## src/rtl/dram_pkg.sv

```systemverilog
// Shared types and default DDR timing for the DRAM command scheduler.
// Timing values are in controller clock cycles.
package dram_pkg;

    typedef enum logic [1:0] {
        CMD_PRE = 2'd0,
        CMD_ACT = 2'd1,
        CMD_RD  = 2'd2,
        CMD_WR  = 2'd3
    } cmd_e;

    typedef enum logic [1:0] {
        OP_READ   = 2'd0,
        OP_WRITE  = 2'd1,
        OP_IFETCH = 2'd2,
        OP_RSVD   = 2'd3
    } op_e;

    typedef enum logic [2:0] {
        ST_IDLE,
        ST_ISSUE_PRE,
        ST_ISSUE_ACT,
        ST_ISSUE_COL,
        ST_DATA_WAIT
    } state_e;

    typedef struct packed {
        op_e         op;
        logic [1:0]  bg;
        logic [1:0]  bank;
        logic [14:0] row;
        logic [7:0]  col;
    } req_t;

    localparam int unsigned DEF_T_RP    = 24;
    localparam int unsigned DEF_T_RCD   = 24;
    localparam int unsigned DEF_T_CAS   = 24;
    localparam int unsigned DEF_T_CWL   = 20;
    localparam int unsigned DEF_T_BURST = 4;
    localparam int unsigned DEF_T_RAS   = 52;
    localparam int unsigned DEF_T_RTP   = 12;
    localparam int unsigned DEF_T_WR    = 20;

    localparam logic [7:0] ELAPSED_MAX = 8'd255;

    function automatic logic [7:0] sat_inc(input logic [7:0] v);
        return (v == ELAPSED_MAX) ? v : v + 8'd1;
    endfunction

    function automatic logic elapsed_ge(input logic [7:0] elapsed, input int unsigned t);
        return {24'd0, elapsed} >= t;
    endfunction

endpackage

```

## src/rtl/dram_bank_tracker.sv

```systemverilog
// One bank's open-row state plus saturating elapsed-cycle counters since
// its last PRE, ACT, RD and WR.
module dram_bank_tracker
    import dram_pkg::*;
(
    input  logic        clk,
    input  logic        rst,
    input  logic        cmd_hit,
    input  logic [1:0]  cmd_type,
    input  logic [14:0] cmd_row,
    output logic        is_open,
    output logic [14:0] open_row,
    output logic [7:0]  since_pre,
    output logic [7:0]  since_act,
    output logic [7:0]  since_rd,
    output logic [7:0]  since_wr
);

    logic hit_pre, hit_act, hit_rd, hit_wr;

    assign hit_pre = cmd_hit && (cmd_type == CMD_PRE);
    assign hit_act = cmd_hit && (cmd_type == CMD_ACT);
    assign hit_rd  = cmd_hit && (cmd_type == CMD_RD);
    assign hit_wr  = cmd_hit && (cmd_type == CMD_WR);

    // A counter reads 1 in the cycle after its command commits.
    always_ff @(posedge clk or posedge rst) begin
        if (rst) begin
            is_open   <= 1'b0;
            open_row  <= '0;
            since_pre <= ELAPSED_MAX;
            since_act <= ELAPSED_MAX;
            since_rd  <= ELAPSED_MAX;
            since_wr  <= ELAPSED_MAX;
        end else begin
            since_pre <= hit_pre ? 8'd1 : sat_inc(since_pre);
            since_act <= hit_act ? 8'd1 : sat_inc(since_act);
            since_rd  <= hit_rd  ? 8'd1 : sat_inc(since_rd);
            since_wr  <= hit_wr  ? 8'd1 : sat_inc(since_wr);
            if (hit_pre) begin
                is_open <= 1'b0;
            end
            if (hit_act) begin
                is_open  <= 1'b1;
                open_row <= cmd_row;
            end
        end
    end

endmodule

```

## src/rtl/dram_cmd_scheduler.sv

```systemverilog
// Serialized open-page DRAM command scheduler: accepts one request at a time
// and issues timing-legal PRE/ACT/RD/WR for it across 16 banks.
module dram_cmd_scheduler
    import dram_pkg::*;
#(
    parameter int unsigned T_RP    = DEF_T_RP,
    parameter int unsigned T_RCD   = DEF_T_RCD,
    parameter int unsigned T_CAS   = DEF_T_CAS,
    parameter int unsigned T_CWL   = DEF_T_CWL,
    parameter int unsigned T_BURST = DEF_T_BURST,
    parameter int unsigned T_RAS   = DEF_T_RAS,
    parameter int unsigned T_RTP   = DEF_T_RTP,
    parameter int unsigned T_WR    = DEF_T_WR
) (
    input  logic        clk,
    input  logic        rst,
    input  logic        req_valid,
    output logic        req_ready,
    input  logic [1:0]  req_op,
    input  logic [1:0]  req_bg,
    input  logic [1:0]  req_bank,
    input  logic [14:0] req_row,
    input  logic [7:0]  req_col,
    output logic        cmd_valid,
    output logic [1:0]  cmd_type,
    output logic [1:0]  cmd_bg,
    output logic [1:0]  cmd_bank,
    output logic [14:0] cmd_row,
    output logic [7:0]  cmd_col,
    output logic        req_done,
    output logic        busy
);

    localparam int unsigned WR_TO_PRE = T_CWL + T_BURST + T_WR;
    // The issue cycle itself counts toward the data wait.
    localparam int unsigned RD_WAIT   = T_CAS + T_BURST - 1;
    localparam int unsigned WR_WAIT   = T_CWL + T_BURST - 1;

    state_e     state_q, state_d;
    req_t       req_q, req_d;
    logic [7:0] cnt_q, cnt_d;
    logic       issue;
    cmd_e       issue_type;
    logic       done_d;
    logic [3:0] in_idx, cur_idx;

    logic        bank_open [16];
    logic [14:0] bank_row  [16];
    logic [7:0]  since_pre [16];
    logic [7:0]  since_act [16];
    logic [7:0]  since_rd  [16];
    logic [7:0]  since_wr  [16];

    assign in_idx  = {req_bg, req_bank};
    assign cur_idx = {req_q.bg, req_q.bank};

    for (genvar i = 0; i < 16; i++) begin : g_bank
        dram_bank_tracker u_trk (
            .clk       (clk),
            .rst       (rst),
            .cmd_hit   (issue && (cur_idx == 4'(i))),
            .cmd_type  (issue_type),
            .cmd_row   (req_q.row),
            .is_open   (bank_open[i]),
            .open_row  (bank_row[i]),
            .since_pre (since_pre[i]),
            .since_act (since_act[i]),
            .since_rd  (since_rd[i]),
            .since_wr  (since_wr[i])
        );
    end

    assign req_ready = (state_q == ST_IDLE);
    assign busy      = ~req_ready;

    always_comb begin
        state_d    = state_q;
        req_d      = req_q;
        cnt_d      = cnt_q;
        issue      = 1'b0;
        issue_type = CMD_PRE;
        done_d     = 1'b0;
        unique case (state_q)
            ST_IDLE: begin
                if (req_valid) begin
                    req_d = '{op: op_e'(req_op), bg: req_bg, bank: req_bank,
                              row: req_row, col: req_col};
                    if (op_e'(req_op) == OP_RSVD) begin
                        state_d = ST_DATA_WAIT;
                        cnt_d   = 8'd1;
                    end else if (!bank_open[in_idx]) begin
                        state_d = ST_ISSUE_ACT;
                    end else if (bank_row[in_idx] == req_row) begin
                        state_d = ST_ISSUE_COL;
                    end else begin
                        state_d = ST_ISSUE_PRE;
                    end
                end
            end
            ST_ISSUE_PRE: begin
                if (elapsed_ge(since_act[cur_idx], T_RAS) &&
                    elapsed_ge(since_rd[cur_idx], T_RTP) &&
                    elapsed_ge(since_wr[cur_idx], WR_TO_PRE)) begin
                    issue      = 1'b1;
                    issue_type = CMD_PRE;
                    state_d    = ST_ISSUE_ACT;
                end
            end
            ST_ISSUE_ACT: begin
                // A never-precharged or reset bank holds 255 here, so it passes at once.
                if (elapsed_ge(since_pre[cur_idx], T_RP)) begin
                    issue      = 1'b1;
                    issue_type = CMD_ACT;
                    state_d    = ST_ISSUE_COL;
                end
            end
            ST_ISSUE_COL: begin
                if (elapsed_ge(since_act[cur_idx], T_RCD)) begin
                    issue   = 1'b1;
                    state_d = ST_DATA_WAIT;
                    if (req_q.op == OP_WRITE) begin
                        issue_type = CMD_WR;
                        cnt_d      = 8'(WR_WAIT);
                    end else begin
                        issue_type = CMD_RD;
                        cnt_d      = 8'(RD_WAIT);
                    end
                end
            end
            ST_DATA_WAIT: begin
                cnt_d = cnt_q - 8'd1;
                if (cnt_q == 8'd1) begin
                    done_d  = 1'b1;
                    state_d = ST_IDLE;
                end
            end
            default: state_d = ST_IDLE;
        endcase
    end

    always_ff @(posedge clk or posedge rst) begin
        if (rst) begin
            state_q   <= ST_IDLE;
            req_q     <= '0;
            cnt_q     <= '0;
            cmd_valid <= 1'b0;
            cmd_type  <= '0;
            cmd_bg    <= '0;
            cmd_bank  <= '0;
            cmd_row   <= '0;
            cmd_col   <= '0;
            req_done  <= 1'b0;
        end else begin
            state_q   <= state_d;
            req_q     <= req_d;
            cnt_q     <= cnt_d;
            cmd_valid <= issue;
            req_done  <= done_d;
            if (issue) begin
                cmd_type <= issue_type;
                cmd_bg   <= req_q.bg;
                cmd_bank <= req_q.bank;
                cmd_row  <= req_q.row;
                cmd_col  <= req_q.col;
            end else begin
                cmd_type <= '0;
                cmd_bg   <= '0;
                cmd_bank <= '0;
                cmd_row  <= '0;
                cmd_col  <= '0;
            end
        end
    end

endmodule

```

## config.mk

```make
export PLATFORM = asap7
export DESIGN_NAME = dram_cmd_scheduler
export DESIGN_NICKNAME = d
export VERILOG_FILES = /design/src/rtl/dram_pkg.sv /design/src/rtl/dram_bank_tracker.sv /design/src/rtl/dram_cmd_scheduler.sv
export SDC_FILE = /design/constraint.sdc
export NUM_CORES = 2
export LEC_CHECK = 0
export BUFFER_PORTS_ARGS = -buffer_cell BUFx2_ASAP7_75t_R
export CAP_MARGIN = 25
export CORE_MARGIN = 1
export CORE_UTILIZATION = 65
export CORNER = TC
export CTS_BUF_LIST = BUFx4_ASAP7_75t_R BUFx8_ASAP7_75t_R
export CTS_CLUSTER_SIZE = 16
export DETAILED_ROUTE_END_ITERATION = 16
export PLACE_DENSITY = 0.84
export SKIP_CTS_REPAIR_TIMING = 1
export SYNTH_ARGS = -nofsm -noshare
export SYNTH_HDL_FRONTEND = slang
export SYNTH_SLANG_ARGS = --single-unit
```

## constraint.sdc

```tcl
# times in ps, capacitances in fF
create_clock -name clk -period 11390 [get_ports clk]
set_clock_uncertainty 10 [all_clocks]
set_input_delay 2278 -clock clk [delete_from_list [all_inputs] [get_ports clk]]
set_output_delay 2278 -clock clk [all_outputs]
set_load 2 [all_outputs]
```

# After elaboration in Yosys (flattened, before gate mapping)
# Index checks and enable logic that the tools add are counted.
classes:
  n_reduce_logical: 105
  n_lt_le_gt_ge: 7
  addsub: 65
  mux: 207
  n_eq_ne: 160
  bitwise: 3
ops:
  columns: ["operator", "n"]
  rows:
  - ["8-bit 2-to-1 mux", 140]
  - ["8-bit by 1-bit adder with 8-bit output (second input constant)", 64]
  - ["8-bit == test (second input constant)", 64]
  - ["2-bit by 1-bit inequality test with 1-bit output (second input constant)", 65]
  - ["8-bit binary-select mux with 4-bit select", 4]
  - ["1-bit logical AND", 82]
  - ["15-bit binary-select mux with 4-bit select", 1]
  - ["15-bit 2-to-1 mux", 3]
  - ["1-bit 2-to-1 mux", 41]
  - ["4-bit == test (second input constant)", 8]
  - ["2-bit nonzero test", 16]
  - ["8-bit case mux with 3 select lines", 1]
  - ["3-bit 2-to-1 mux", 6]
  - ["4-bit by 3-bit == test with 1-bit output (second input constant)", 4]
  - ["8-bit by 5-bit greater-or-equal comparator with 1-bit output (second input constant)", 2]
  - ["8-bit by 6-bit greater-or-equal comparator with 1-bit output (second input constant)", 2]
  - ["15-bit == test", 1]
  - ["3-bit case mux with 5 select lines", 1]
  - ["2-bit 2-to-1 mux", 6]
  - ["5-bit greater-or-equal comparator (second input constant)", 2]
  - ["2-bit inequality test (second input constant)", 5]
  - ["4-bit NOT with 5-bit output", 2]
  - ["4-bit by 2-bit == test with 1-bit output (second input constant)", 2]
  - ["8-bit by 1-bit == test with 1-bit output (second input constant)", 1]
  - ["20 further kinds", 24]
word_totals:
  input_bits: 32
  reg_bits: 839
  output_inout_bits: 33
  elab_cells: 657

# Depth between registers and ports, before layout
depth:
  word_depth: 13
  mapped_depth: 16
  ltp_nobuf: 10

# Cells and area by module
# A second synthesis with hierarchy kept.
unflattened:
  hier_cells: 5173
  hier_area_um2: 690.713
modules_own_cells:
  columns: ["mod", "area_per_inst_um2", "cells_each", "n_inst"]
  rows:
  - ["dram_bank_tracker", 34.394, 239, 16]
  - ["dram_cmd_scheduler", 140.405, 1349, 1]

# Least setup slack after synthesis
# No wires, ideal clock.
synth_path:
  kind: "input to register"
  startpoint: "input req_bank[0]"
  endpoint: "register state_q[1]"
  cell_stages: 11
  path_buffers: 2
  arrival_time_ps: 2589.1
  slack_ps: 8762.4
  setup_ps: 28.6
  cell_sequence: "BUFx2 BUFx2 NOR2x1 OA211x2 OR4x1 XNOR2x2 NAND2x1 AND5x1 AND4x1 OAI21x1 AOI221x1"
synth_between:
  elab_chain_cells: 10
  word_cells_on_any_way: 13
  cone_classes: "eq/ne (1); mux (11); bitwise (1)"
synth_lines:
  columns: ["element", "line_no", "text"]
  rows:
  - ["start, declared", "dram_cmd_scheduler.sv:21", "input logic [1:0] req_bank,"]
  - ["4-bit NOT with 5-bit output (not written as such) *", "dram_cmd_scheduler.sv:91, dram_cmd_scheduler.sv:93", null]
  - ["15-bit binary-select mux with 4-bit select", "dram_cmd_scheduler.sv:93", "end else if (bank_row[in_idx] == req_row) begin"]
  - ["15-bit 2-to-1 mux (not written as such) (2 in series)", "dram_cmd_scheduler.sv:93", null]
  - ["15-bit == test", "dram_cmd_scheduler.sv:93", null]
  - ["2-bit 2-to-1 mux", "dram_cmd_scheduler.sv:93", null]
  - ["2-bit 2-to-1 mux *", "dram_cmd_scheduler.sv:91", "end else if (!bank_open[in_idx]) begin"]
  - ["3-bit 2-to-1 mux *", "dram_cmd_scheduler.sv:88", "if (op_e'(req_op) == OP_RSVD) begin"]
  - ["3-bit 2-to-1 mux *", "dram_cmd_scheduler.sv:85", "if (req_valid) begin"]
  - ["3-bit case mux with 5 select lines *", "dram_cmd_scheduler.sv:83", "unique case (state_q)"]
  - ["end signal, assigned", "dram_cmd_scheduler.sv:154", "state_q <= state_d;"]
  - ["end, declared", "dram_cmd_scheduler.sv:39", "state_e state_q, state_d;"]
# Mark *: on every way between the ends. The rest lies on a longest branch, timed or not. The select of a mux whose other input is x is not followed.
# A chain may end at the register's enable or synchronous reset.

# Worst setup path after layout
# Same ends and word-level chain as after synthesis.

==> key figures <==
Run status
  • Result of the run: completed

Worst setup path
  • Type of origin of the critical path: input pin
  • Highest net fanout along the worst path: 120
  • Data arrival time of the critical path: 2745 ps
  • Sum of buffers and inverters on the critical path: 2
  • Cell with the largest stage delay on the worst path: NOR2x1_ASAP7_75t_R
  • Critical Path RT: 11453 ps
  • Highest cell delay on the worst timing path: 70 ps
  • Startpoint-to-endpoint class of the critical path: in -> reg
  • CP top delay family: simple AND/OR/NAND/NOR gates
  • Crit path cell chain: BUFx3 -> BUFx6f -> NOR2x1 -> OA211x2 -> OR4x1 -> XNOR2x2 -> NAND2x1 -> AND5x1 -> AND4x1 -> OAI21x1 -> AOI221x1
  • Endpoint class of the critical path: flip-flop

STA
  • TNS Setup: 0 ps
  • Setup repair after global routing missed its margin: false
  • Final Cycle Share: 23.54%
  • Measured slew at the worst slew-check pin: 316.4 ps
  • Max_slew headroom: 1.131%
  • Count of final setup violators: 0
  • Achievable Freq: 0.3729 GHz
  • Fin. max-slew vios: 0
  • Worst-case setup margin in the final layout: 8708 ps
  • Number of endpoints with negative hold slack in the final report: 0
  • Hold Slack: 45.44 ps
  • Final critical delay including setup and external delays: 2682 ps

Route
  • Final Routed Wirelength: 13990 um
  • First-iteration detailed-routing DRC count: 1322
  • Detail-routed via count per cell: 7.993
  • Total via count in the routed design: 45390
  • Wire per inst: 2.465 um
  • Antenna-violating nets left: 0
  • DRC errors left: 0
  • Length of the first detailed-routing pass in iterations: 4

Die
  • Rows: 117
  • Initial core utilization: 65.41%
  • Core area: 999.6 um^2
  • Horizontal die dimension: 33.72 um
  • Die height: 33.72 um
  • Ports placed on the boundary: 65
  • Area of the die: 1137 um^2

Final layout
  • Area of combinational cells with multiple inputs: 298.8 um^2
  • Area Growth Syn to Fin: 9.553%
  • Number of inserted diodes: 0
  • Final Core Density: 71.66%
  • Nets: 5345
  • Final std cell area, no fill: 716.3 um^2
  • Post-layout instance count excluding filler cells: 5678
  • Count of fill cells added during filler insertion: 4901
  • Proportion of layout cells with a drive suffix above 1: 26.48%
  • Footprint of the flip-flops and latches: 318.0 um^2

Clocking
  • CTS tree: built
  • Depth of the CTS H-tree: 3
  • Worst-path clk slew: 16 ps
  • Maximum count of clock buffers along a single path: 3
  • CTS root buffer: BUFx8_ASAP7_75t_R
  • Latest clock arrival within the worst-skew pair: 99 ps
  • Number of clock buffers inserted by TritonCTS: 97
  • Clock tree sinks: 839

Hold path
  • Class of the tightest hold or removal check: reg -> reg

Global route
  • Number of global-route vias before repair: 39480
  • Overall track demand over capacity in global routing: 14.51%
  • Total congestion overflow after global routing: 0
  • Global-route wire length before repair: 21410 um
  • Pin count of the biggest net entering global routing: 121

Power and ir drop
  • Leakage Power: 591.3 nW
  • Worst IR drop on VDD: 125.0 uV
  • Power density cells: 191.9 nW/um^2
  • Total power: 0.1374 mW

Synthesis
  • Syn_area_per_cell: 0.1452 um^2
  • Yosys warnings: 1
  • Count of different cell masters after synthesis: 39
  • Number of synthesized register bits: 839
  • Post-synthesis instance area: 653.8 um^2
  • Fraction of the yosys area taken by sequential cells: 48.64%
  • Gate count of the mapped netlist: 4503

Placement
  • Routability-driven placement congestion ratio: 0.5920
  • Count of placed standard cells including taps: 5506
  • Pre-CTS setup slack: 8627 ps
  • Total cell area at the placement stage: 689.8 um^2
  • Hpwl dp: 9416 um
  • Port buffer count: 64

Job
  • Max-capacitance violation count: 0
final cells by class:
| cell class | count | area share [%] |
|---|---|---|
| repair buffers | 103 | 1.254 |
| multi-input cells | 2996 | 41.71 |
| clock buffers | 149 | 3.446 |
| inverters | 437 | 2.683 |
| flip-flops and latches | 839 | 44.40 |
| tie cells | 839 | 5.123 |
| clock inverters | 22 | 0.1873 |
| well taps | 293 | 1.193 |
routing by layer:
layer / GRT usage [%] / vias up / wire length, um
M4: 3.812 / 288 / 2364
M1: - / 15860 / -
M2: 36.39 / 25240 / 4398
M7: 0 / - / 0
M5: 2.215 / 18 / 244
M3: 29.30 / 3981 / 6969
M6: 0 / 0 / 18
path summary, 6_finish.rpt:
kind	startpoint	to	slack, ps	cells past startpoint
setup / recovery	req_bank[0]	state_q[1]	8708	11
hold / removal	req_q[2]	cmd_col[2]	45	1
setup reg to reg	cur_idx[0]	cmd_row[3]	10558	11
hold reg to reg	req_q[2]	cmd_col[2]	45	1
max in group asynchronous	rst	g_bank[2].u_trk.since_pre[0]	8787	5
min in group asynchronous	rst	g_bank[6].u_trk.open_row[10]	2189	2
where the power goes:
group / switching [mW] / internal, mW
registers: 0 / 0.0564
clock network: 0.0311 / 0.0418
logic: 0.00552 / 0.00203
total: 0.0366 / 0.100
synthesized netlist by cell type, drive strengths merged:
cell       instances  area (um^2)
DFFASRHQN        839        318.0
NAND2            498        43.62
INV              437        19.14
AND2             350        30.62
OR3              309        27.03
OA211            293        34.18
AND3             246        21.52
BUF              230        17.82
AOI21            222        25.89
NOR2             197        17.23
OR2              165        14.43
OA21             162        16.53
AO21             144        12.60
OAI21             96        11.20
XNOR2             84        13.47
XOR2              70        11.23
OR4               51        5.220
OR5               38        4.432
AND4              20        2.041
OA33              13        1.895
AOI211             8        1.400
AO221              6       0.8748
OA22               6       0.8748
AND5               5       0.5832
AO22               3       0.3937
AO33               3       0.4374
AOI22              2       0.2916
NAND3              2       0.3208
AO32               1       0.1166
AOI221             1       0.2041
OAI22              1       0.1458
TIEHI              1      0.04374
cells in the final DEF (no fill, tap or decap), drive strengths merged, types with 6 or more instances in the layout:
| master | Yosys | final |
|---|---|---|
| DFFASRHQN | 839 | 839 |
| TIEHI | 1 | 839 |
| NAND2 | 498 | 498 |
| INV | 437 | 459 |
| AND2 | 350 | 350 |
| OR3 | 309 | 309 |
| OA211 | 293 | 293 |
| BUF | 230 | 252 |
| AND3 | 246 | 246 |
| AOI21 | 222 | 222 |
| NOR2 | 197 | 197 |
| OR2 | 165 | 165 |
| OA21 | 162 | 162 |
| AO21 | 144 | 144 |
| OAI21 | 96 | 96 |
| XNOR2 | 84 | 84 |
| XOR2 | 70 | 70 |
| OR4 | 51 | 51 |
| OR5 | 38 | 38 |
| AND4 | 20 | 20 |
| OA33 | 13 | 13 |
| AOI211 | 8 | 8 |
| OA22 | 6 | 6 |
| AO221 | 6 | 6 |
kinds of logic (layout without fill, tap and decap cells):
kind of cell	Yosys count	count (layout)	synth area share [%]
AND/OR/NAND/NOR	1881	1881	25.55
AO/OA/AOI/OAI	961	961	16.37
flip-flops	839	839	48.64
buffers and inverters	667	711	5.653
XOR/XNOR	154	154	3.777
other	1	839	0.006690
registers in the layout, summed over array words and instances, names as in the netlist, 8 cells and up:
register and cells:
g_bank.u_trk.open_row 240, g_bank.u_trk.since_act 128, g_bank.u_trk.since_pre 128, g_bank.u_trk.since_rd 128, g_bank.u_trk.since_wr 128, req_q 25, g_bank.u_trk.is_open 16, cmd_row 15
cmd_col 8, cnt_q 8
No activity file was read; power rests on OpenSTA's default activity.
